Note: the PDK is modified. The flow below ran on IHP SG13G2 with a modified .lib file, in which the cells' delays, pin capacitances and power were randomly rescaled. The results are therefore not those of the original IHP SG13G2. The other PDK files (.lef, .gds, wire RC) are unchanged.

## config.mk

```make
export PLATFORM = ihp-sg13g2
export DESIGN_NAME = mc_datapath
export DESIGN_NICKNAME = d
export VERILOG_FILES = /design/src/rtl/mc_dp_pkg.sv /design/src/rtl/mc_regfile.sv /design/src/rtl/mc_datapath.sv
export SDC_FILE = /design/constraint.sdc
export NUM_CORES = 2
export LEC_CHECK = 0
export BUFFER_PORTS_ARGS = -buffer_cell sg13g2_buf_2
export CAP_MARGIN = 20
export CORE_MARGIN = 20
export CORE_UTILIZATION = 40
export DETAILED_ROUTE_END_ITERATION = 8
export LIB_FILES = /design/modified/sg13g2_stdcell_typ_1p20V_25C.lib
export PLACE_DENSITY = 0.68
export RECOVER_POWER = 100
export SYNTH_ARGS = -nofsm -noshare
export SYNTH_HDL_FRONTEND = slang
export SYNTH_HIERARCHICAL = 1
export SYNTH_SLANG_ARGS = --single-unit
```

## constraint.sdc

```tcl
create_clock -name clk -period 5.4 [get_ports clk]
set_clock_uncertainty 0.1 [all_clocks]
set_input_delay 1.35 -clock clk [delete_from_list [all_inputs] [get_ports clk]]
set_output_delay 1.35 -clock clk [all_outputs]
set_load 0.02 [all_outputs]
```

## src/rtl/mc_dp_pkg.sv

```systemverilog
// Shared types and encodings for the multi-cycle ARM-subset datapath:
// FSM states, instruction classes, op/cmd/cond codes, NZCV bit indices.
package mc_dp_pkg;

  typedef enum logic [2:0] {
    S_FETCH, S_DECODE, S_EXEC, S_MEM, S_WB, S_HALT
  } state_t;

  typedef enum logic [2:0] {
    K_NOP, K_DP, K_MUL, K_LDR, K_STR, K_BR
  } kind_t;

  localparam logic [1:0] OP_DP  = 2'b00;
  localparam logic [1:0] OP_MEM = 2'b01;
  localparam logic [1:0] OP_BR  = 2'b10;

  localparam logic [3:0] CMD_AND = 4'h0;
  localparam logic [3:0] CMD_SUB = 4'h2;
  localparam logic [3:0] CMD_ADD = 4'h4;
  localparam logic [3:0] CMD_CMP = 4'hA;
  localparam logic [3:0] CMD_ORR = 4'hC;

  localparam logic [3:0] C_EQ = 4'h0;
  localparam logic [3:0] C_NE = 4'h1;
  localparam logic [3:0] C_CS = 4'h2;
  localparam logic [3:0] C_CC = 4'h3;
  localparam logic [3:0] C_MI = 4'h4;
  localparam logic [3:0] C_PL = 4'h5;
  localparam logic [3:0] C_GE = 4'hA;
  localparam logic [3:0] C_LT = 4'hB;
  localparam logic [3:0] C_GT = 4'hC;
  localparam logic [3:0] C_LE = 4'hD;
  localparam logic [3:0] C_AL = 4'hE;

  localparam int F_N = 3;
  localparam int F_Z = 2;
  localparam int F_C = 1;
  localparam int F_V = 0;

  localparam logic [31:0] HALT_WORD = 32'hFFFF_FFFF;

  // Condition codes outside the supported set evaluate false,
  // so such instructions are skipped without side effects.
  function automatic logic cond_ok(
    input logic [3:0] c,
    input logic [3:0] f
  );
    logic n, z, cy, v;
    n  = f[F_N];
    z  = f[F_Z];
    cy = f[F_C];
    v  = f[F_V];
    case (c)
      C_EQ:    cond_ok = z;
      C_NE:    cond_ok = !z;
      C_CS:    cond_ok = cy;
      C_CC:    cond_ok = !cy;
      C_MI:    cond_ok = n;
      C_PL:    cond_ok = !n;
      C_GE:    cond_ok = (n == v);
      C_LT:    cond_ok = (n != v);
      C_GT:    cond_ok = !z && (n == v);
      C_LE:    cond_ok = z || (n != v);
      C_AL:    cond_ok = 1'b1;
      default: cond_ok = 1'b0;
    endcase
  endfunction

endpackage

```

## src/rtl/mc_regfile.sv

```systemverilog
// Register file: NREG x DATA_W, two async reads, one sync write.
// Index NREG-1 reads as i_pc8 and is never written.
module mc_regfile #(
  parameter int DATA_W = 32,
  parameter int NREG   = 16
) (
  input  logic              clk,
  input  logic              reset,
  input  logic [3:0]        i_ra,
  input  logic [3:0]        i_rb,
  output logic [DATA_W-1:0] o_rda,
  output logic [DATA_W-1:0] o_rdb,
  input  logic              i_we,
  input  logic [3:0]        i_wa,
  input  logic [DATA_W-1:0] i_wd,
  input  logic [DATA_W-1:0] i_pc8
);

  logic [DATA_W-1:0] r_regs [NREG-1];

  always_ff @(posedge clk) begin
    if (reset) begin
      for (int i = 0; i < NREG-1; i++)
        r_regs[i] <= '0;
    end else if (i_we && int'(i_wa) < NREG-1) begin
      r_regs[i_wa] <= i_wd;
    end
  end

  always_comb begin
    o_rda = '0;
    if (int'(i_ra) == NREG-1)
      o_rda = i_pc8;
    else if (int'(i_ra) < NREG-1)
      o_rda = r_regs[i_ra];
  end

  always_comb begin
    o_rdb = '0;
    if (int'(i_rb) == NREG-1)
      o_rdb = i_pc8;
    else if (int'(i_rb) < NREG-1)
      o_rdb = r_regs[i_rb];
  end

endmodule

```

## src/rtl/mc_datapath.sv

```systemverilog
// Multi-cycle ARM-subset datapath: FSM, regfile, ALU, NZCV, imem/dmem
// req/ready. Ports: clk/reset, imem_*, dmem_*, pc, alu_flags, retire,
// halted. Option MC_DP_MUL_EN enables MUL (else that encoding is a NOP).
module mc_datapath
  import mc_dp_pkg::*;
#(
  parameter int DATA_W   = 32,
  parameter int NREG     = 16,
  parameter int ADDR_W   = 32,
  parameter logic [ADDR_W-1:0] RESET_PC = '0
) (
  input  logic              clk,
  input  logic              reset,
  output logic              imem_req,
  output logic [ADDR_W-1:0] imem_addr,
  input  logic              imem_ready,
  input  logic [31:0]       imem_rdata,
  output logic              dmem_req,
  output logic              dmem_we,
  output logic [ADDR_W-1:0] dmem_addr,
  output logic [DATA_W-1:0] dmem_wdata,
  input  logic              dmem_ready,
  input  logic [DATA_W-1:0] dmem_rdata,
  output logic [ADDR_W-1:0] pc,
  output logic [3:0]        alu_flags,
  output logic              retire,
  output logic              halted
);

  state_t            r_state, w_next;
  logic [ADDR_W-1:0] r_pc;
  logic [31:0]       r_instr;
  logic [DATA_W-1:0] r_a, r_b, r_ldata;
  logic [3:0]        r_flags;

  kind_t             w_kind;
  logic              w_retire;
  logic [1:0]        w_op;
  logic [3:0]        w_cmd;
  logic              w_imm, w_s;
  logic              w_is_dp, w_is_mul, w_is_mem, w_is_br;
  logic [3:0]        w_ra, w_rb, w_wa;
  logic [DATA_W-1:0] w_rf_a, w_rf_b, w_opb, w_wd, w_res;
  logic [DATA_W-1:0] w_pc8;
  logic [DATA_W:0]   w_sum, w_dif;
  logic              w_c, w_v;
  logic [3:0]        w_nzcv;
  logic              w_rf_we, w_flag_we;
  logic signed [31:0] w_boff;
  logic [ADDR_W-1:0] w_btgt;

  assign w_op  = r_instr[27:26];
  assign w_cmd = r_instr[24:21];
  assign w_imm = r_instr[25];
  assign w_s   = r_instr[20];

  assign w_is_dp = (w_op == OP_DP)
    && (w_imm || r_instr[11:4] == 8'h00)
    && (w_cmd inside {CMD_AND, CMD_SUB, CMD_ADD,
                      CMD_CMP, CMD_ORR});
`ifdef MC_DP_MUL_EN
  assign w_is_mul = (w_op == OP_DP) && !w_imm
    && (w_cmd == 4'h0) && (r_instr[7:4] == 4'b1001);
`else
  assign w_is_mul = 1'b0;
`endif
  // Only pre-indexed, up, word, no-writeback imm12 forms.
  assign w_is_mem = (w_op == OP_MEM)
    && (r_instr[25:21] == 5'b01100);
  assign w_is_br  = (w_op == OP_BR)
    && (r_instr[25:24] == 2'b10);

  always_comb begin
    w_kind = K_NOP;
    unique case (1'b1)
      w_is_dp:  w_kind = K_DP;
      w_is_mul: w_kind = K_MUL;
      w_is_mem: w_kind = w_s ? K_LDR : K_STR;
      w_is_br:  w_kind = K_BR;
      default:  w_kind = K_NOP;
    endcase
  end

  // MUL reads Rs on port A; memory ops read Rd on port B.
  assign w_ra = w_is_mul ? r_instr[11:8] : r_instr[19:16];
  assign w_rb = w_is_mem ? r_instr[15:12] : r_instr[3:0];
  assign w_wa = w_is_mul ? r_instr[19:16] : r_instr[15:12];
  assign w_pc8 = DATA_W'(r_pc) + DATA_W'(8);

  mc_regfile #(.DATA_W(DATA_W), .NREG(NREG)) u_rf (
    .clk   (clk),
    .reset (reset),
    .i_ra  (w_ra),
    .i_rb  (w_rb),
    .o_rda (w_rf_a),
    .o_rdb (w_rf_b),
    .i_we  (w_rf_we),
    .i_wa  (w_wa),
    .i_wd  (w_wd),
    .i_pc8 (w_pc8)
  );

  assign w_opb = (w_is_dp && w_imm)
    ? DATA_W'(r_instr[7:0]) : w_rf_b;

  assign w_sum = {1'b0, r_a} + {1'b0, r_b};
  assign w_dif = {1'b0, r_a} - {1'b0, r_b};

  always_comb begin
    w_res = w_sum[DATA_W-1:0];
    w_c   = r_flags[F_C];
    w_v   = r_flags[F_V];
    case (w_cmd)
      CMD_ADD: begin
        w_res = w_sum[DATA_W-1:0];
        w_c   = w_sum[DATA_W];
        w_v   = (r_a[DATA_W-1] == r_b[DATA_W-1])
             && (w_res[DATA_W-1] != r_a[DATA_W-1]);
      end
      CMD_SUB, CMD_CMP: begin
        w_res = w_dif[DATA_W-1:0];
        w_c   = !w_dif[DATA_W];
        w_v   = (r_a[DATA_W-1] != r_b[DATA_W-1])
             && (w_res[DATA_W-1] != r_a[DATA_W-1]);
      end
      CMD_AND: w_res = r_a & r_b;
      CMD_ORR: w_res = r_a | r_b;
      default: ;
    endcase
`ifdef MC_DP_MUL_EN
    if (w_is_mul) begin
      w_res = r_a * r_b;
      w_c   = r_flags[F_C];
      w_v   = r_flags[F_V];
    end
`endif
  end

  assign w_nzcv = {w_res[DATA_W-1], w_res == '0, w_c, w_v};

  assign w_rf_we = (r_state == S_WB)
    && ((w_kind == K_LDR) || (w_kind == K_MUL)
    || (w_kind == K_DP && w_cmd != CMD_CMP));
  assign w_flag_we = (r_state == S_WB)
    && ((w_kind == K_DP && (w_s || w_cmd == CMD_CMP))
    || (w_kind == K_MUL && w_s));
  assign w_wd = (w_kind == K_LDR) ? r_ldata : w_res;

  assign w_boff = {{6{r_instr[23]}}, r_instr[23:0], 2'b00};
  assign w_btgt = r_pc + ADDR_W'(8) + ADDR_W'(w_boff);

  always_comb begin
    w_next   = r_state;
    w_retire = 1'b0;
    unique case (r_state)
      S_FETCH:
        if (imem_ready) w_next = S_DECODE;
      S_DECODE:
        if (r_instr == HALT_WORD) begin
          w_next = S_HALT;
        end else if (!cond_ok(r_instr[31:28], r_flags)
                     || w_kind == K_NOP) begin
          w_retire = 1'b1;
          w_next   = S_FETCH;
        end else begin
          w_next = S_EXEC;
        end
      S_EXEC:
        if (w_kind == K_BR) begin
          w_retire = 1'b1;
          w_next   = S_FETCH;
        end else if (w_kind == K_LDR || w_kind == K_STR) begin
          w_next = S_MEM;
        end else begin
          w_next = S_WB;
        end
      S_MEM:
        if (dmem_ready) begin
          if (w_kind == K_STR) begin
            w_retire = 1'b1;
            w_next   = S_FETCH;
          end else begin
            w_next = S_WB;
          end
        end
      S_WB: begin
        w_retire = 1'b1;
        w_next   = S_FETCH;
      end
      S_HALT: w_next = S_HALT;
      default: w_next = S_FETCH;
    endcase
  end

  always_ff @(posedge clk) begin
    if (reset) begin
      r_state <= S_FETCH;
      r_pc    <= RESET_PC;
      r_instr <= '0;
      r_a     <= '0;
      r_b     <= '0;
      r_ldata <= '0;
      r_flags <= '0;
    end else begin
      r_state <= w_next;
      if (r_state == S_FETCH && imem_ready)
        r_instr <= imem_rdata;
      if (r_state == S_DECODE) begin
        r_a <= w_rf_a;
        r_b <= w_opb;
      end
      if (r_state == S_MEM && dmem_ready)
        r_ldata <= dmem_rdata;
      // Only a branch retires from EXEC.
      if (w_retire)
        r_pc <= (r_state == S_EXEC) ? w_btgt : r_pc + ADDR_W'(4);
      if (w_flag_we)
        r_flags <= w_nzcv;
    end
  end

  assign imem_req   = (r_state == S_FETCH);
  assign imem_addr  = r_pc;
  assign dmem_req   = (r_state == S_MEM);
  assign dmem_we    = (r_state == S_MEM) && (w_kind == K_STR);
  assign dmem_addr  = ADDR_W'(r_a + DATA_W'(r_instr[11:0]));
  assign dmem_wdata = r_b;
  assign pc         = r_pc;
  assign alu_flags  = r_flags;
  assign retire     = w_retire;
  assign halted     = (r_state == S_HALT);

endmodule

```

## ihp-sg13g2_excerpts/config.mk

```make
# From ihp-sg13g2/config.mk (excerpt)
# A value set with ?= is a default, which the design's own settings replace.
export DONT_USE_CELLS += \
sg13g2_lgcp_1 \
sg13g2_sighold \
sg13g2_slgcp_1 \
sg13g2_dfrbp_2
export IO_PLACER_V ?= Metal2
export IO_PLACER_H ?= Metal3
export MIN_ROUTING_LAYER    ?= Metal2
export MAX_ROUTING_LAYER    ?= Metal5
```

## ihp-sg13g2_excerpts/tech.lef

```lef
# From ihp-sg13g2/lef/sg13g2_tech.lef (excerpt)
LAYER Metal1
  TYPE ROUTING ;
  DIRECTION HORIZONTAL ;
  PITCH 0.42 ;
  WIDTH 0.16 ;
END Metal1
LAYER Metal2
  TYPE ROUTING ;
  DIRECTION VERTICAL ;
  PITCH 0.48 ;
  WIDTH 0.20 ;
END Metal2
LAYER Metal3
  TYPE ROUTING ;
  DIRECTION HORIZONTAL ;
  PITCH 0.42 ;
  WIDTH 0.20 ;
END Metal3
LAYER Metal4
  TYPE ROUTING ;
  DIRECTION VERTICAL ;
  PITCH 0.48 ;
  WIDTH 0.20 ;
END Metal4
LAYER Metal5
  TYPE ROUTING ;
  DIRECTION HORIZONTAL ;
  PITCH 0.42 ;
  WIDTH 0.20 ;
END Metal5
# From ihp-sg13g2/lef/sg13g2_stdcell.lef (excerpt)
SITE CoreSite
  CLASS CORE ;
  SIZE 0.48 BY 3.78 ;
END CoreSite
```

## ihp-sg13g2_excerpts/setRC.tcl

```tcl
# From ihp-sg13g2/setRC.tcl (excerpt)
# Resistance in kohm and capacitance in pF, per um of wire. Final timing uses extracted values instead.
set_layer_rc -layer Metal2 -resistance 2.53519E-03 -capacitance 1.69121E-04
set_layer_rc -layer Metal3 -resistance 1.54329E-03 -capacitance 1.82832E-04
set_layer_rc -layer Metal4 -resistance 6.31424E-04 -capacitance 1.66454E-04
set_layer_rc -layer Metal5 -resistance 6.84051E-04 -capacitance 8.57431E-05
set_wire_rc -signal -resistance 2.07259E-03 -capacitance 1.73072E-04
set_wire_rc -clock -resistance 2.48603E-03 -capacitance 1.44812E-04
```

## ihp-sg13g2_excerpts/modified/cells.lib

```liberty
/* Modified .lib (not the original IHP SG13G2 values) */
/* Excerpt of the modified library that the flow read. It holds, for a selection of cell families,
   the type with the most total area after synthesis. It also covers part of the worst setup path
   after layout. Some of that path's arcs have their delay table, with only the index points near
   the path's slews and loads. Of an arc's conditions, only those that set its delay on the path are
   kept. Further tables are examples, with their first few index points only. Everything else is
   left out. */
/* /design/modified/sg13g2_stdcell_typ_1p20V_25C.lib (modified) */
library (sg13g2_stdcell_typ_1p20V_25C) {
  delay_model : table_lookup;
  capacitive_load_unit (1,pf);
  leakage_power_unit : "1pW";
  time_unit : "1ns";
  voltage_unit : "1V";
  input_threshold_pct_fall : 50;
  input_threshold_pct_rise : 50;
  nom_voltage : 1.2;
  output_threshold_pct_fall : 50;
  output_threshold_pct_rise : 50;
  slew_lower_threshold_pct_fall : 20;
  slew_lower_threshold_pct_rise : 20;
  slew_upper_threshold_pct_fall : 80;
  slew_upper_threshold_pct_rise : 80;
  power_lut_template (POWER_7x7ds1) {
    variable_1 : input_transition_time;
    variable_2 : total_output_net_capacitance;
  }
  lu_table_template (TIMING_DELAY_7x7ds1) {
    variable_1 : input_net_transition;
    variable_2 : total_output_net_capacitance;
  }
  power_lut_template (passive_POWER_7x1ds1) {
    variable_1 : input_transition_time;
  }
  cell (sg13g2_a21oi_1) {
    area : 9.072;
    cell_leakage_power : 153.399;
    pin (Y) {
      direction : "output";
      function : "!((A1*A2)+B1)";
    }
    pin (A1) {
      direction : "input";
      capacitance : 0.00316462;
    }
    pin (A2) {
      direction : "input";
      capacitance : 0.00320196;
    }
    pin (B1) {
      direction : "input";
      capacitance : 0.0030222;
    }
  }
  cell (sg13g2_a22oi_1) {
    area : 10.8486;
    pin (Y) {
      direction : "output";
      function : "!((A1*A2)+(B1*B2))";
      timing () {
        related_pin : "B1";
        timing_sense : negative_unate;
        timing_type : combinational;
        when : "(A1 * !A2)";
        cell_fall (TIMING_DELAY_7x7ds1) {
          index_1 ("0.0966, 0.174");
          index_2 ("0.001, 0.0234");
          values ( \
            "0.0488054, 0.127331", \
            "0.0605622, 0.151017" \
          );
        }
      }
    }
    pin (A1) {
      direction : "input";
      capacitance : 0.00325879;
    }
    pin (A2) {
      direction : "input";
      capacitance : 0.00325047;
    }
    pin (B1) {
      direction : "input";
      capacitance : 0.00318976;
    }
    pin (B2) {
      direction : "input";
      capacitance : 0.00316616;
    }
  }
  cell (sg13g2_and2_1) {
    area : 9.072;
    cell_leakage_power : 262.835;
    pin (X) {
      direction : "output";
      function : "(A*B)";
    }
    pin (A) {
      direction : "input";
      capacitance : 0.00236458;
    }
    pin (B) {
      direction : "input";
      capacitance : 0.00235859;
    }
  }
  cell (sg13g2_and4_1) {
    area : 14.5152;
    pin (X) {
      direction : "output";
      function : "(A*B*C*D)";
      timing () {
        related_pin : "C";
        timing_sense : positive_unate;
        timing_type : combinational;
        cell_rise (TIMING_DELAY_7x7ds1) {
          index_1 ("0.0186, 0.0966, 0.174");
          index_2 ("0.001, 0.0234");
          values ( \
            "0.123466, 0.199192", \
            "0.149226, 0.225215", \
            "0.168861, 0.245894" \
          );
        }
      }
    }
    pin (A) {
      direction : "input";
      capacitance : 0.00220389;
    }
    pin (B) {
      direction : "input";
      capacitance : 0.00232108;
    }
    pin (C) {
      direction : "input";
      capacitance : 0.00231681;
    }
    pin (D) {
      direction : "input";
      capacitance : 0.00232421;
    }
  }
  cell (sg13g2_buf_1) {
    area : 7.2576;
    cell_leakage_power : 184.229;
    pin (X) {
      direction : "output";
      function : "A";
      timing () {
        related_pin : "A";
        timing_sense : positive_unate;
        timing_type : combinational;
        cell_rise (TIMING_DELAY_7x7ds1) {
          index_1 ("0.0186, 0.0966, 0.174, 0.3294");
          index_2 ("0.001, 0.0234");
          values ( \
            "0.0392637, 0.0910989", \
            "0.0655497, 0.11789", \
            "0.0819925, 0.134915", \
            "0.104997, 0.160136" \
          );
        }
      }
    }
    pin (A) {
      direction : "input";
      capacitance : 0.00210495;
    }
  }
  cell (sg13g2_dfrbpq_1) {
    area : 48.9888;
    cell_leakage_power : 811.72;
    pin (Q) {
      direction : "output";
      function : "IQ";
      timing () {
        related_pin : "CLK";
        timing_sense : non_unate;
        timing_type : rising_edge;
        cell_rise (TIMING_DELAY_7x7ds1) {
          index_1 ("0.0186, 0.0966, 0.174");
          index_2 ("0.039, 0.0648");
          values ( \
            "0.188059, 0.239087", \
            "0.215225, 0.265999", \
            "0.233356, 0.284122" \
          );
        }
      }
    }
    pin (CLK) {
      direction : "input";
      capacitance : 0.0034344;
      internal_power () {
        rise_power (passive_POWER_7x1ds1) {
          index_1 ("0.0186, 0.0966");
          values ( \
            "0.0086165, 0.00831519" \
          );
        }
      }
    }
    pin (D) {
      direction : "input";
      capacitance : 0.00176033;
    }
    pin (RESET_B) {
      direction : "input";
      capacitance : 0.00630746;
    }
    ff (IQ,IQN) {
      clear : "RESET_B'";
      clocked_on : "CLK";
      next_state : "D";
    }
  }
  cell (sg13g2_inv_1) {
    area : 5.4432;
    cell_leakage_power : 141.127;
    pin (Y) {
      direction : "output";
      function : "!(A)";
      timing () {
        related_pin : "A";
        timing_sense : negative_unate;
        timing_type : combinational;
        cell_rise (TIMING_DELAY_7x7ds1) {
          index_1 ("0.0186, 0.0966, 0.174");
          index_2 ("0.001, 0.0234, 0.039");
          values ( \
            "0.0148066, 0.0611258, 0.0922586", \
            "0.02868, 0.0917129, 0.124086", \
            "0.0356107, 0.115942, 0.152091" \
          );
        }
      }
    }
    pin (A) {
      direction : "input";
      capacitance : 0.00278143;
    }
  }
  cell (sg13g2_mux4_1) {
    area : 38.1024;
    cell_leakage_power : 757.909;
    pin (X) {
      direction : "output";
      function : "(A0*(!S0*!S1))+(A1*(S0*!S1))+(A2*(!S0*S1))+(A3*(S0*S1))";
      timing () {
        related_pin : "A0";
        timing_sense : positive_unate;
        timing_type : combinational;
        cell_rise (TIMING_DELAY_7x7ds1) {
          index_1 ("0.0186, 0.0966");
          index_2 ("0.001, 0.0234, 0.039");
          values ( \
            "0.0921203, 0.145507, 0.175635", \
            "0.114199, 0.167676, 0.197815" \
          );
        }
      }
      internal_power () {
        related_pin : "S1";
        rise_power (POWER_7x7ds1) {
          index_1 ("0.0186, 0.0966, 0.174");
          index_2 ("0.001, 0.0234, 0.039");
          values ( \
            "0.00565172, 0.00587911, 0.00591384", \
            "0.0058747, 0.00615013, 0.00616821", \
            "0.00608138, 0.0062897, 0.00634442" \
          );
        }
      }
    }
    pin (A0) {
      direction : "input";
      capacitance : 0.00294934;
    }
    pin (A1) {
      direction : "input";
      capacitance : 0.00292532;
    }
    pin (A2) {
      direction : "input";
      capacitance : 0.00294791;
    }
    pin (A3) {
      direction : "input";
      capacitance : 0.00301338;
    }
    pin (S0) {
      direction : "input";
      capacitance : 0.00874371;
    }
    pin (S1) {
      direction : "input";
      capacitance : 0.00531913;
    }
  }
  cell (sg13g2_nand2_1) {
    area : 7.2576;
    cell_leakage_power : 215.301;
    pin (Y) {
      direction : "output";
      function : "!(A*B)";
      timing () {
        related_pin : "A";
        timing_sense : negative_unate;
        timing_type : combinational;
        cell_rise (TIMING_DELAY_7x7ds1) {
          index_1 ("0.0186, 0.0966, 0.174");
          index_2 ("0.001, 0.0234");
          values ( \
            "0.0159026, 0.0608022", \
            "0.0305939, 0.0906591", \
            "0.0379255, 0.114316" \
          );
        }
      }
    }
    pin (A) {
      direction : "input";
      capacitance : 0.00349198;
    }
    pin (B) {
      direction : "input";
      capacitance : 0.00360353;
    }
  }
  cell (sg13g2_nor2_1) {
    area : 7.2576;
    cell_leakage_power : 181.602;
    pin (Y) {
      direction : "output";
      function : "!(A+B)";
    }
    pin (A) {
      direction : "input";
      capacitance : 0.00352719;
    }
    pin (B) {
      direction : "input";
      capacitance : 0.00338611;
    }
  }
  cell (sg13g2_nor3_1) {
    area : 9.072;
    pin (Y) {
      direction : "output";
      function : "!(A+B+C)";
      timing () {
        related_pin : "C";
        timing_sense : negative_unate;
        timing_type : combinational;
        cell_rise (TIMING_DELAY_7x7ds1) {
          index_1 ("0.0186, 0.0966, 0.174");
          index_2 ("0.001, 0.0234, 0.039");
          values ( \
            "0.0467245, 0.217518, 0.333639", \
            "0.0679388, 0.242522, 0.3591", \
            "0.081938, 0.2683, 0.384611" \
          );
        }
      }
    }
    pin (A) {
      direction : "input";
      capacitance : 0.00349274;
    }
    pin (B) {
      direction : "input";
      capacitance : 0.00350582;
    }
    pin (C) {
      direction : "input";
      capacitance : 0.00336256;
    }
  }
  cell (sg13g2_o21ai_1) {
    area : 9.072;
    cell_leakage_power : 277.342;
    pin (Y) {
      direction : "output";
      function : "!((A1+A2)*B1)";
      timing () {
        related_pin : "A1";
        timing_sense : negative_unate;
        timing_type : combinational;
        cell_rise (TIMING_DELAY_7x7ds1) {
          index_1 ("0.0186, 0.0966");
          index_2 ("0.001, 0.0234, 0.039");
          values ( \
            "0.0407733, 0.136412, 0.2019", \
            "0.0581625, 0.15618, 0.22184" \
          );
        }
      }
      internal_power () {
        related_pin : "B1";
        rise_power (POWER_7x7ds1) {
          index_1 ("0.0186, 0.0966, 0.174");
          index_2 ("0.001, 0.0234");
          values ( \
            "0.00107021, 0.00139475", \
            "0.000973288, 0.00124559", \
            "0.00106699, 0.00115418" \
          );
        }
      }
    }
    pin (A1) {
      direction : "input";
      capacitance : 0.00293325;
    }
    pin (A2) {
      direction : "input";
      capacitance : 0.00290632;
    }
    pin (B1) {
      direction : "input";
      capacitance : 0.00279238;
    }
  }
  cell (sg13g2_or2_1) {
    area : 9.072;
    cell_leakage_power : 289.535;
    pin (X) {
      direction : "output";
      function : "(A+B)";
    }
    pin (A) {
      direction : "input";
      capacitance : 0.00239469;
    }
    pin (B) {
      direction : "input";
      capacitance : 0.00222821;
    }
  }
  cell (sg13g2_or3_1) {
    area : 12.7008;
    pin (X) {
      direction : "output";
      function : "(A+B+C)";
      timing () {
        related_pin : "C";
        timing_sense : positive_unate;
        timing_type : combinational;
        cell_fall (TIMING_DELAY_7x7ds1) {
          index_1 ("0.0186, 0.0966");
          index_2 ("0.001, 0.0234");
          values ( \
            "0.0923648, 0.153635", \
            "0.11587, 0.177674" \
          );
        }
      }
    }
    pin (A) {
      direction : "input";
      capacitance : 0.0025164;
    }
    pin (B) {
      direction : "input";
      capacitance : 0.0024518;
    }
    pin (C) {
      direction : "input";
      capacitance : 0.00233099;
    }
  }
  cell (sg13g2_tiehi) {
    area : 7.2576;
    cell_leakage_power : 92.3251;
    pin (L_HI) {
      direction : "output";
      function : "1";
    }
  }
  cell (sg13g2_xnor2_1) {
    area : 14.5152;
    cell_leakage_power : 525.871;
    pin (Y) {
      direction : "output";
      function : "!(A^B)";
      timing () {
        related_pin : "B";
        timing_sense : non_unate;
        timing_type : combinational;
        cell_rise (TIMING_DELAY_7x7ds1) {
          index_1 ("0.0966, 0.174");
          index_2 ("0.001, 0.0234");
          values ( \
            "0.0716671, 0.205412", \
            "0.0885277, 0.237972" \
          );
        }
      }
    }
    pin (A) {
      direction : "input";
      capacitance : 0.00477852;
    }
    pin (B) {
      direction : "input";
      capacitance : 0.00432506;
    }
  }
}
```

Results with the modified .lib:
; ---- The excerpt's cells in the synthesized netlist
[synth_cells_by_type]
columns = cell_type, n, total_area_um2
row1 = dfrbpq_1, 645, 31597.8
row2 = o21ai_1, 829, 7520.7
row3 = mux4_1, 186, 7087.0
row4 = nand2_1, 895, 6495.6
row5 = buf_1, 420, 3048.2
row6 = a21oi_1, 317, 2875.8
row7 = xnor2_1, 138, 2003.1
row8 = nor2_1, 236, 1712.8
row9 = a22oi_1, 76, 824.5
row10 = nor3_1, 83, 753.0
row11 = inv_1, 104, 566.1
row12 = and2_1, 56, 508.0
row13 = or2_1, 31, 281.2
row14 = or3_1, 10, 127.0
row15 = and4_1, 8, 116.1
row16 = tiehi, 2, 14.5
row17 = types not in the excerpt (28), 1521, 18113.2
row18 = total, 5557, 83644.6

; ---- Slew, load and delay along the final worst setup path
; With extracted wires. A load is pins plus wire; the timer also models wire resistance, so a delay can differ from the table's value at that load.
[layout_launch]
kind = register to output
launch_clk_at_ns = 0.2740
[layout_arcs]
columns = cell_type, pins, edges, input_wire_delay_ns, input_transition_ns, fanout, output_load_pF, arc_delay_ns
row1 = dfrbpq_1, CLK to Q, rise to rise, 0.0000, 0.0210, 8, 0.0421, 0.1945
row2 = a22oi_1, B1 to Y, rise to fall, 0.0009, 0.1249, 2, 0.0088, 0.0818
row3 = or3_1, C to X, fall to fall, 0.0001, 0.0619, 3, 0.0144, 0.1421
row4 = a21oi_1, A2 to Y, fall to rise, 0.0002, 0.0561, 2, 0.0083, 0.0840
row5 = a221oi_1, C1 to Y, rise to fall, 0.0001, 0.0716, 3, 0.0130, 0.0581
row6 = nor3_1, C to Y, fall to rise, 0.0001, 0.0913, 2, 0.0081, 0.1214
row7 = a221oi_1, C1 to Y, rise to fall, 0.0001, 0.1202, 3, 0.0116, 0.0690
row8 = nor3_1, C to Y, fall to rise, 0.0001, 0.0844, 1, 0.0072, 0.1126
row9 = a21oi_2, B1 to Y, rise to fall, 0.0000, 0.1112, 2, 0.0110, 0.0450
row10 = o21ai_1, A1 to Y, fall to rise, 0.0001, 0.0505, 3, 0.0151, 0.1087
row11 = nand2_1, B to Y, rise to fall, 0.0002, 0.1087, 1, 0.0041, 0.0537
row12 = nand2_1, A to Y, fall to rise, 0.0000, 0.0434, 2, 0.0161, 0.0539
row13 = o21ai_1, A2 to Y, rise to fall, 0.0003, 0.0548, 3, 0.0170, 0.0739
row14 = a21oi_1, A2 to Y, fall to rise, 0.0002, 0.0695, 1, 0.0054, 0.0747
row15 = or2_1, B to X, rise to rise, 0.0000, 0.0601, 6, 0.0331, 0.1334
row16 = and4_1, D to X, rise to rise, 0.0009, 0.1148, 5, 0.0306, 0.2514
row17 = and4_1, C to X, rise to rise, 0.0010, 0.1285, 2, 0.0088, 0.1837
row18 = and2_1, B to X, rise to rise, 0.0001, 0.0545, 5, 0.0318, 0.1615
row19 = xnor2_1, B to Y, rise to rise, 0.0008, 0.1246, 1, 0.0174, 0.1793
row20 = buf_1, A to X, rise to rise, 0.0005, 0.1674, 1, 0.0223, 0.1306
[layout_path_end]
arrival_time_ns = 2.5933
t_required_ns = 3.9500
slack_ns = 1.3567

Results with the modified .lib:
==> impl_table.tex <==
\begin{tabular}{lr}
\hline
Metric & Value \\
\hline
\multicolumn{2}{l}{\textbf{Yosys}} \\
Post-synthesis cell type with the largest combined area & sg13g2\_dfrbpq\_1 \\
Post-synth top area share & 37.78\% \\
Top cells by area in the synthesized netlist & sg13g2\_dfrbpq\_1 38\%, sg13g2\_o21ai\_1 9.0\%, sg13g2\_mux4\_1 8.5\% \\
Post-synthesis cell type count & 44 \\
YS warnings & 5 \\
Number of flip-flops and latches in the synthesized netlist & 645 \\
Synthesized area divided by synthesized cell count & 15.05 sq um \\
Post-synthesis cell area & 83,650 sq um \\
Instance count of the mapped netlist & roughly 5,600 \\
Share of the yosys chip area belonging to registers & 37.78\% \\
Most frequently used flop master after synthesis & sg13g2\_dfrbpq\_1 \\
\multicolumn{2}{l}{\textbf{Worst setup path}} \\
Critical path data required time & 3950 ps \\
Largest stage delay, worst path & 250 ps \\
Worst-path cell with the longest stage delay & sg13g2\_and4\_1 \\
WP buf/inv & 1 \\
Kind of critical path & reg -> out \\
Arrival time reported for the critical path endpoint & 2590 ps \\
Critical path, cell by cell & a22oi\_1 > or3\_1 > a21oi\_1 > a221oi\_1 > nor3\_1 > a221oi\_1 > nor3\_1 > a21oi\_2 > o21ai\_1 > nand2\_1 > nand2\_1 > o21ai\_1 > a21oi\_1 > or2\_1 > and4\_1 > and4\_1 > and2\_1 > xnor2\_1 > buf\_1 \\
Sort of element at the end of the critical path & output port \\
Critical Path Fanout Max & 8 \\
Startpoint types & register \\
Gate family responsible for the most delay along the worst path & simple AND/OR/NAND/NOR gates \\
\multicolumn{2}{l}{\textbf{Power}} \\
Portion of total power attributed to combinational logic & approximately 17\% \\
Clock power share & 36.1\% \\
Worst vdd rail ir drop & 5.757 mV \\
Sw power & 2.967 mW \\
Lkg Pwr & 12,370 nW \\
Cell-internal power & about 8.0 mW \\
Sw Ratio & 27.11\% \\
Seq pwr share & 47.3\% \\
Power density relative to cell area & 118.8 nW/um\^{}2 \\
\multicolumn{2}{l}{\textbf{Final layout}} \\
Diode insertion count for antenna repair & 0 \\
Synthesis-to-finish area growth & 10.17\% \\
Proportion of layout cells with a drive suffix above 1 & under 10\% \\
Design Area, Final & 92,160 sq um \\
Net count of the finished layout & 6,503 \\
\multicolumn{2}{l}{\textbf{Routing}} \\
Number of nets with antenna violations after detailed routing & 0 \\
Detailed Route Iter0 Violations & 3,072 \\
Vias after detailed routing & 42,454 \\
Routed length per instance & 33.48 um \\
WL final & 215,900 um \\
Post-detailed-route via-to-cell ratio & about 6.6 \\
DR DRC count & 0 \\
First-pass detailed-route iteration total & 5 \\
\multicolumn{2}{l}{\textbf{Timing}} \\
RSZ-0062 raised after global routing & no \\
Post-route setup TNS & 0 ps \\
Count of endpoints failing setup in the final report & 0 \\
Count of endpoints failing hold in the final timing report & 0 \\
Fmax & about 250 MHz \\
Number of max-fanout violations in the final report & 1 \\
Slew of the pin with the lowest slew margin & between 1000 and 1500 ps \\
Total count of max-transition violations in the final report & 0 \\
Relative slew margins & 57.02\% \\
Period Utilization, post-route & 74.88\% \\
Clock period minus worst slack & 4043 ps \\
\multicolumn{2}{l}{\textbf{Run status}} \\
Violated checks & fanout limit \\
Run status & finished with violations \\
\multicolumn{2}{l}{\textbf{Clock tree}} \\
Number of cells upsized or downsized after cts & 0 \\
Clock slew seen by the registers of the worst setup and hold paths & about 20 ps \\
Root buffer selected by CTS & sg13g2\_buf\_16 \\
Post-CTS Repair Setup Buffers & 0 \\
Sink Count & 645 \\
TritonCTS clock tree & done \\
Worst-skew pair later-pin latency & 280 ps \\
Number of H-tree levels & 4 \\
Clock tree buffer depth & 3 \\
Post-CTS Hold Fix Bufs & 0 \\
Number of buffers inserted during clock tree synthesis & 98 \\
\multicolumn{2}{l}{\textbf{Die}} \\
Die Span Y & between 400 and 500 um \\
Initial Utilization & between 40 and 50\% \\
Total core area & 207,300 sq um \\
Die span in x & around 500 um \\
Number of tap cells added at floorplan & 0 \\
Count of pins on the block boundary & 205 \\
Die footprint & 247,300 sq um \\
Row cnt & 120 \\
\multicolumn{2}{l}{\textbf{GRT}} \\
Overall track demand over capacity in global routing & 10.89\% \\
Final global-route overflow total & 0 \\
Maximum number of pins on one net before global-route repair & 17 \\
First-pass GRT wire length & approximately 310,000 um \\
Antenna violations before repair & 4 \\
Number of global-route vias before repair & 40,801 \\
\multicolumn{2}{l}{\textbf{Placed design}} \\
I/O Buffers & 200 \\
Routability Congestion & 0.5228 \\
Total cell area at the placement stage & 87,420 sq um \\
Detailed-placement wirelength estimate & roughly 170,000 um \\
\multicolumn{2}{l}{\textbf{Hold path}} \\
Worst hold path class & reg -> reg \\
\multicolumn{2}{l}{\textbf{Flow run}} \\
Max\_cap viols & 0 \\
\hline
\end{tabular}
[cell usage after synthesis (4+ instances only)]
| cell type | count |
|---|---|
| sg13g2_nand2b_1 | 574 |
| sg13g2_inv_1 | 104 |
| sg13g2_nor4_1 | 12 |
| sg13g2_xnor2_1 | 138 |
| sg13g2_buf_2 | 129 |
| sg13g2_and3_1 | 11 |
| sg13g2_nor3_1 | 83 |
| sg13g2_buf_8 | 66 |
| sg13g2_nor2_2 | 12 |
| sg13g2_a21o_1 | 43 |
| sg13g2_nor3_2 | 13 |
| sg13g2_or3_1 | 10 |
| sg13g2_and4_1 | 8 |
| sg13g2_a21oi_1 | 317 |
| sg13g2_nand4_1 | 36 |
| sg13g2_a22oi_1 | 76 |
| sg13g2_nand3b_1 | 7 |
| sg13g2_buf_16 | 6 |
| sg13g2_and2_1 | 56 |
| sg13g2_xor2_1 | 43 |
| sg13g2_nor2_1 | 236 |
| sg13g2_or4_1 | 5 |
| sg13g2_a221oi_1 | 115 |
| sg13g2_mux4_1 | 186 |
| sg13g2_or2_1 | 31 |
| sg13g2_o21ai_1 | 829 |
| sg13g2_a21oi_2 | 6 |
| sg13g2_nand2_1 | 895 |
| sg13g2_nand2_2 | 28 |
| sg13g2_nor4_2 | 6 |
| sg13g2_nand3_1 | 102 |
| sg13g2_nor2b_2 | 4 |
| sg13g2_dfrbpq_1 | 645 |
| sg13g2_buf_4 | 96 |
| sg13g2_nor2b_1 | 76 |
| sg13g2_mux2_1 | 123 |
| sg13g2_buf_1 | 420 |
[per-layer routing]
metal	routed length, um	part of all wire (%)	up-vias	global-route usage [%]
Metal5	739	0.34	-	0.09351
Metal4	15060	7.0	43	0.6237
Metal3	94850	44	1857	17.32
Metal2	105200	49	19847	26.41
Metal1	-	-	20707	-
[power groups by stage]
stage               Sequential [mW]  Combinational [mW]  Clock, mW
floorplan                      5.19                1.30          0
global placement               5.21                1.78          0
detailed placement             5.21                1.79          0
CTS                            5.18                1.80       3.94
global route                   5.19                1.97       4.11
finish                         5.18                1.82       3.95
[registers in the layout, summed over array words and instances, names as in the netlist]
register / count
alu_flags: 4
dmem_wdata: 32
r_ldata: 32
u_rf/r_regs: 480
r_state: 3
imem_addr: 30
r_instr: 32
r_a: 32
[cells by family (layout without fill, tap and decap cells)]
family / after synthesis / in the layout / share of synthesized area (%)
DFF: 645 / 645 / 37.78
muxes: 309 / 309 / 11.14
buffers and inverters: 824 / 1066 / 9.603
and+or+nand+nor: 2208 / 2208 / 22.13
AOI/OAI and AO/OA: 1387 / 1387 / 16.19
other: 3 / 653 / 0.02603
xor gates and xnor gates: 181 / 181 / 3.141
[worst min-delay path: stages (launching register included)]
cell and delay, ps:
sg13g2_dfrbpq_1 120, sg13g2_nand2_1 20, sg13g2_a21oi_1 40
[area by class of cell]
cell class	count	area (sq um)
multi-input cells	4085	43840
clock buffers	113	5126
repair buffers	845	6252
flip-flops and latches	645	31600
fillers	12562	115100
tie cells	653	4739
inverters	107	591.5
clock inverters	1	10.89
[metrics by stage]
step / utilization, % / power, mW / hold slack (ps) / setup slack [ps] / std cells
3_3_place_gp: 42.18 / 6.996 / 100.2 / 1648 / 6335
5_1_grt: 44.46 / 11.27 / 116.4 / 969.4 / 6449
2_1_floorplan: - / 6.487 / 92.98 / 1963 / 6207
6_report: 44.46 / 10.95 / 106.1 / 1357 / 6449
3_5_place_dp: 42.18 / 7.009 / 101.5 / 1633 / 6335
4_1_cts: 44.66 / 10.92 / 105.7 / 1246 / 6449
[path summary, 6_finish.rpt]
kind,from,slack [ps],depth (start not counted),to
setup / recovery,r_instr[1]$_SDFFE_PP0P_,1360,19,dmem_addr[24]
hold / removal,dmem_wdata[11]$_SDFFE_PP0P_,110,2,dmem_wdata[11]$_SDFFE_PP0P_
setup reg to reg,r_instr[22]$_SDFFE_PP0P_,1670,16,u_rf/r_regs[0][21]$_SDFFCE_PN0P_
hold reg to reg,dmem_wdata[11]$_SDFFE_PP0P_,110,2,dmem_wdata[11]$_SDFFE_PP0P_
[cells in the final DEF, fill, tap and decap left out, types with 36 or more instances in the layout]
| cell type | count |
|---|---|
| sg13g2_a22oi_1 | 76 |
| sg13g2_nand3_1 | 102 |
| sg13g2_a21o_1 | 43 |
| sg13g2_nand2b_1 | 574 |
| sg13g2_a221oi_1 | 115 |
| sg13g2_buf_1 | 779 |
| sg13g2_and2_1 | 56 |
| sg13g2_nor2b_1 | 77 |
| sg13g2_buf_2 | 66 |
| sg13g2_mux2_1 | 123 |
| sg13g2_buf_16 | 113 |
| sg13g2_xor2_1 | 43 |
| sg13g2_xnor2_1 | 138 |
| sg13g2_o21ai_1 | 829 |
| sg13g2_nand4_1 | 36 |
| sg13g2_nor2_1 | 242 |
| sg13g2_inv_1 | 104 |
| sg13g2_a21oi_1 | 318 |
| sg13g2_dfrbpq_1 | 645 |
| sg13g2_tiehi | 645 |
| sg13g2_nand2_1 | 897 |
| sg13g2_nor3_1 | 95 |
| sg13g2_mux4_1 | 186 |
Note: power is estimated with default switching activity, not from simulation.
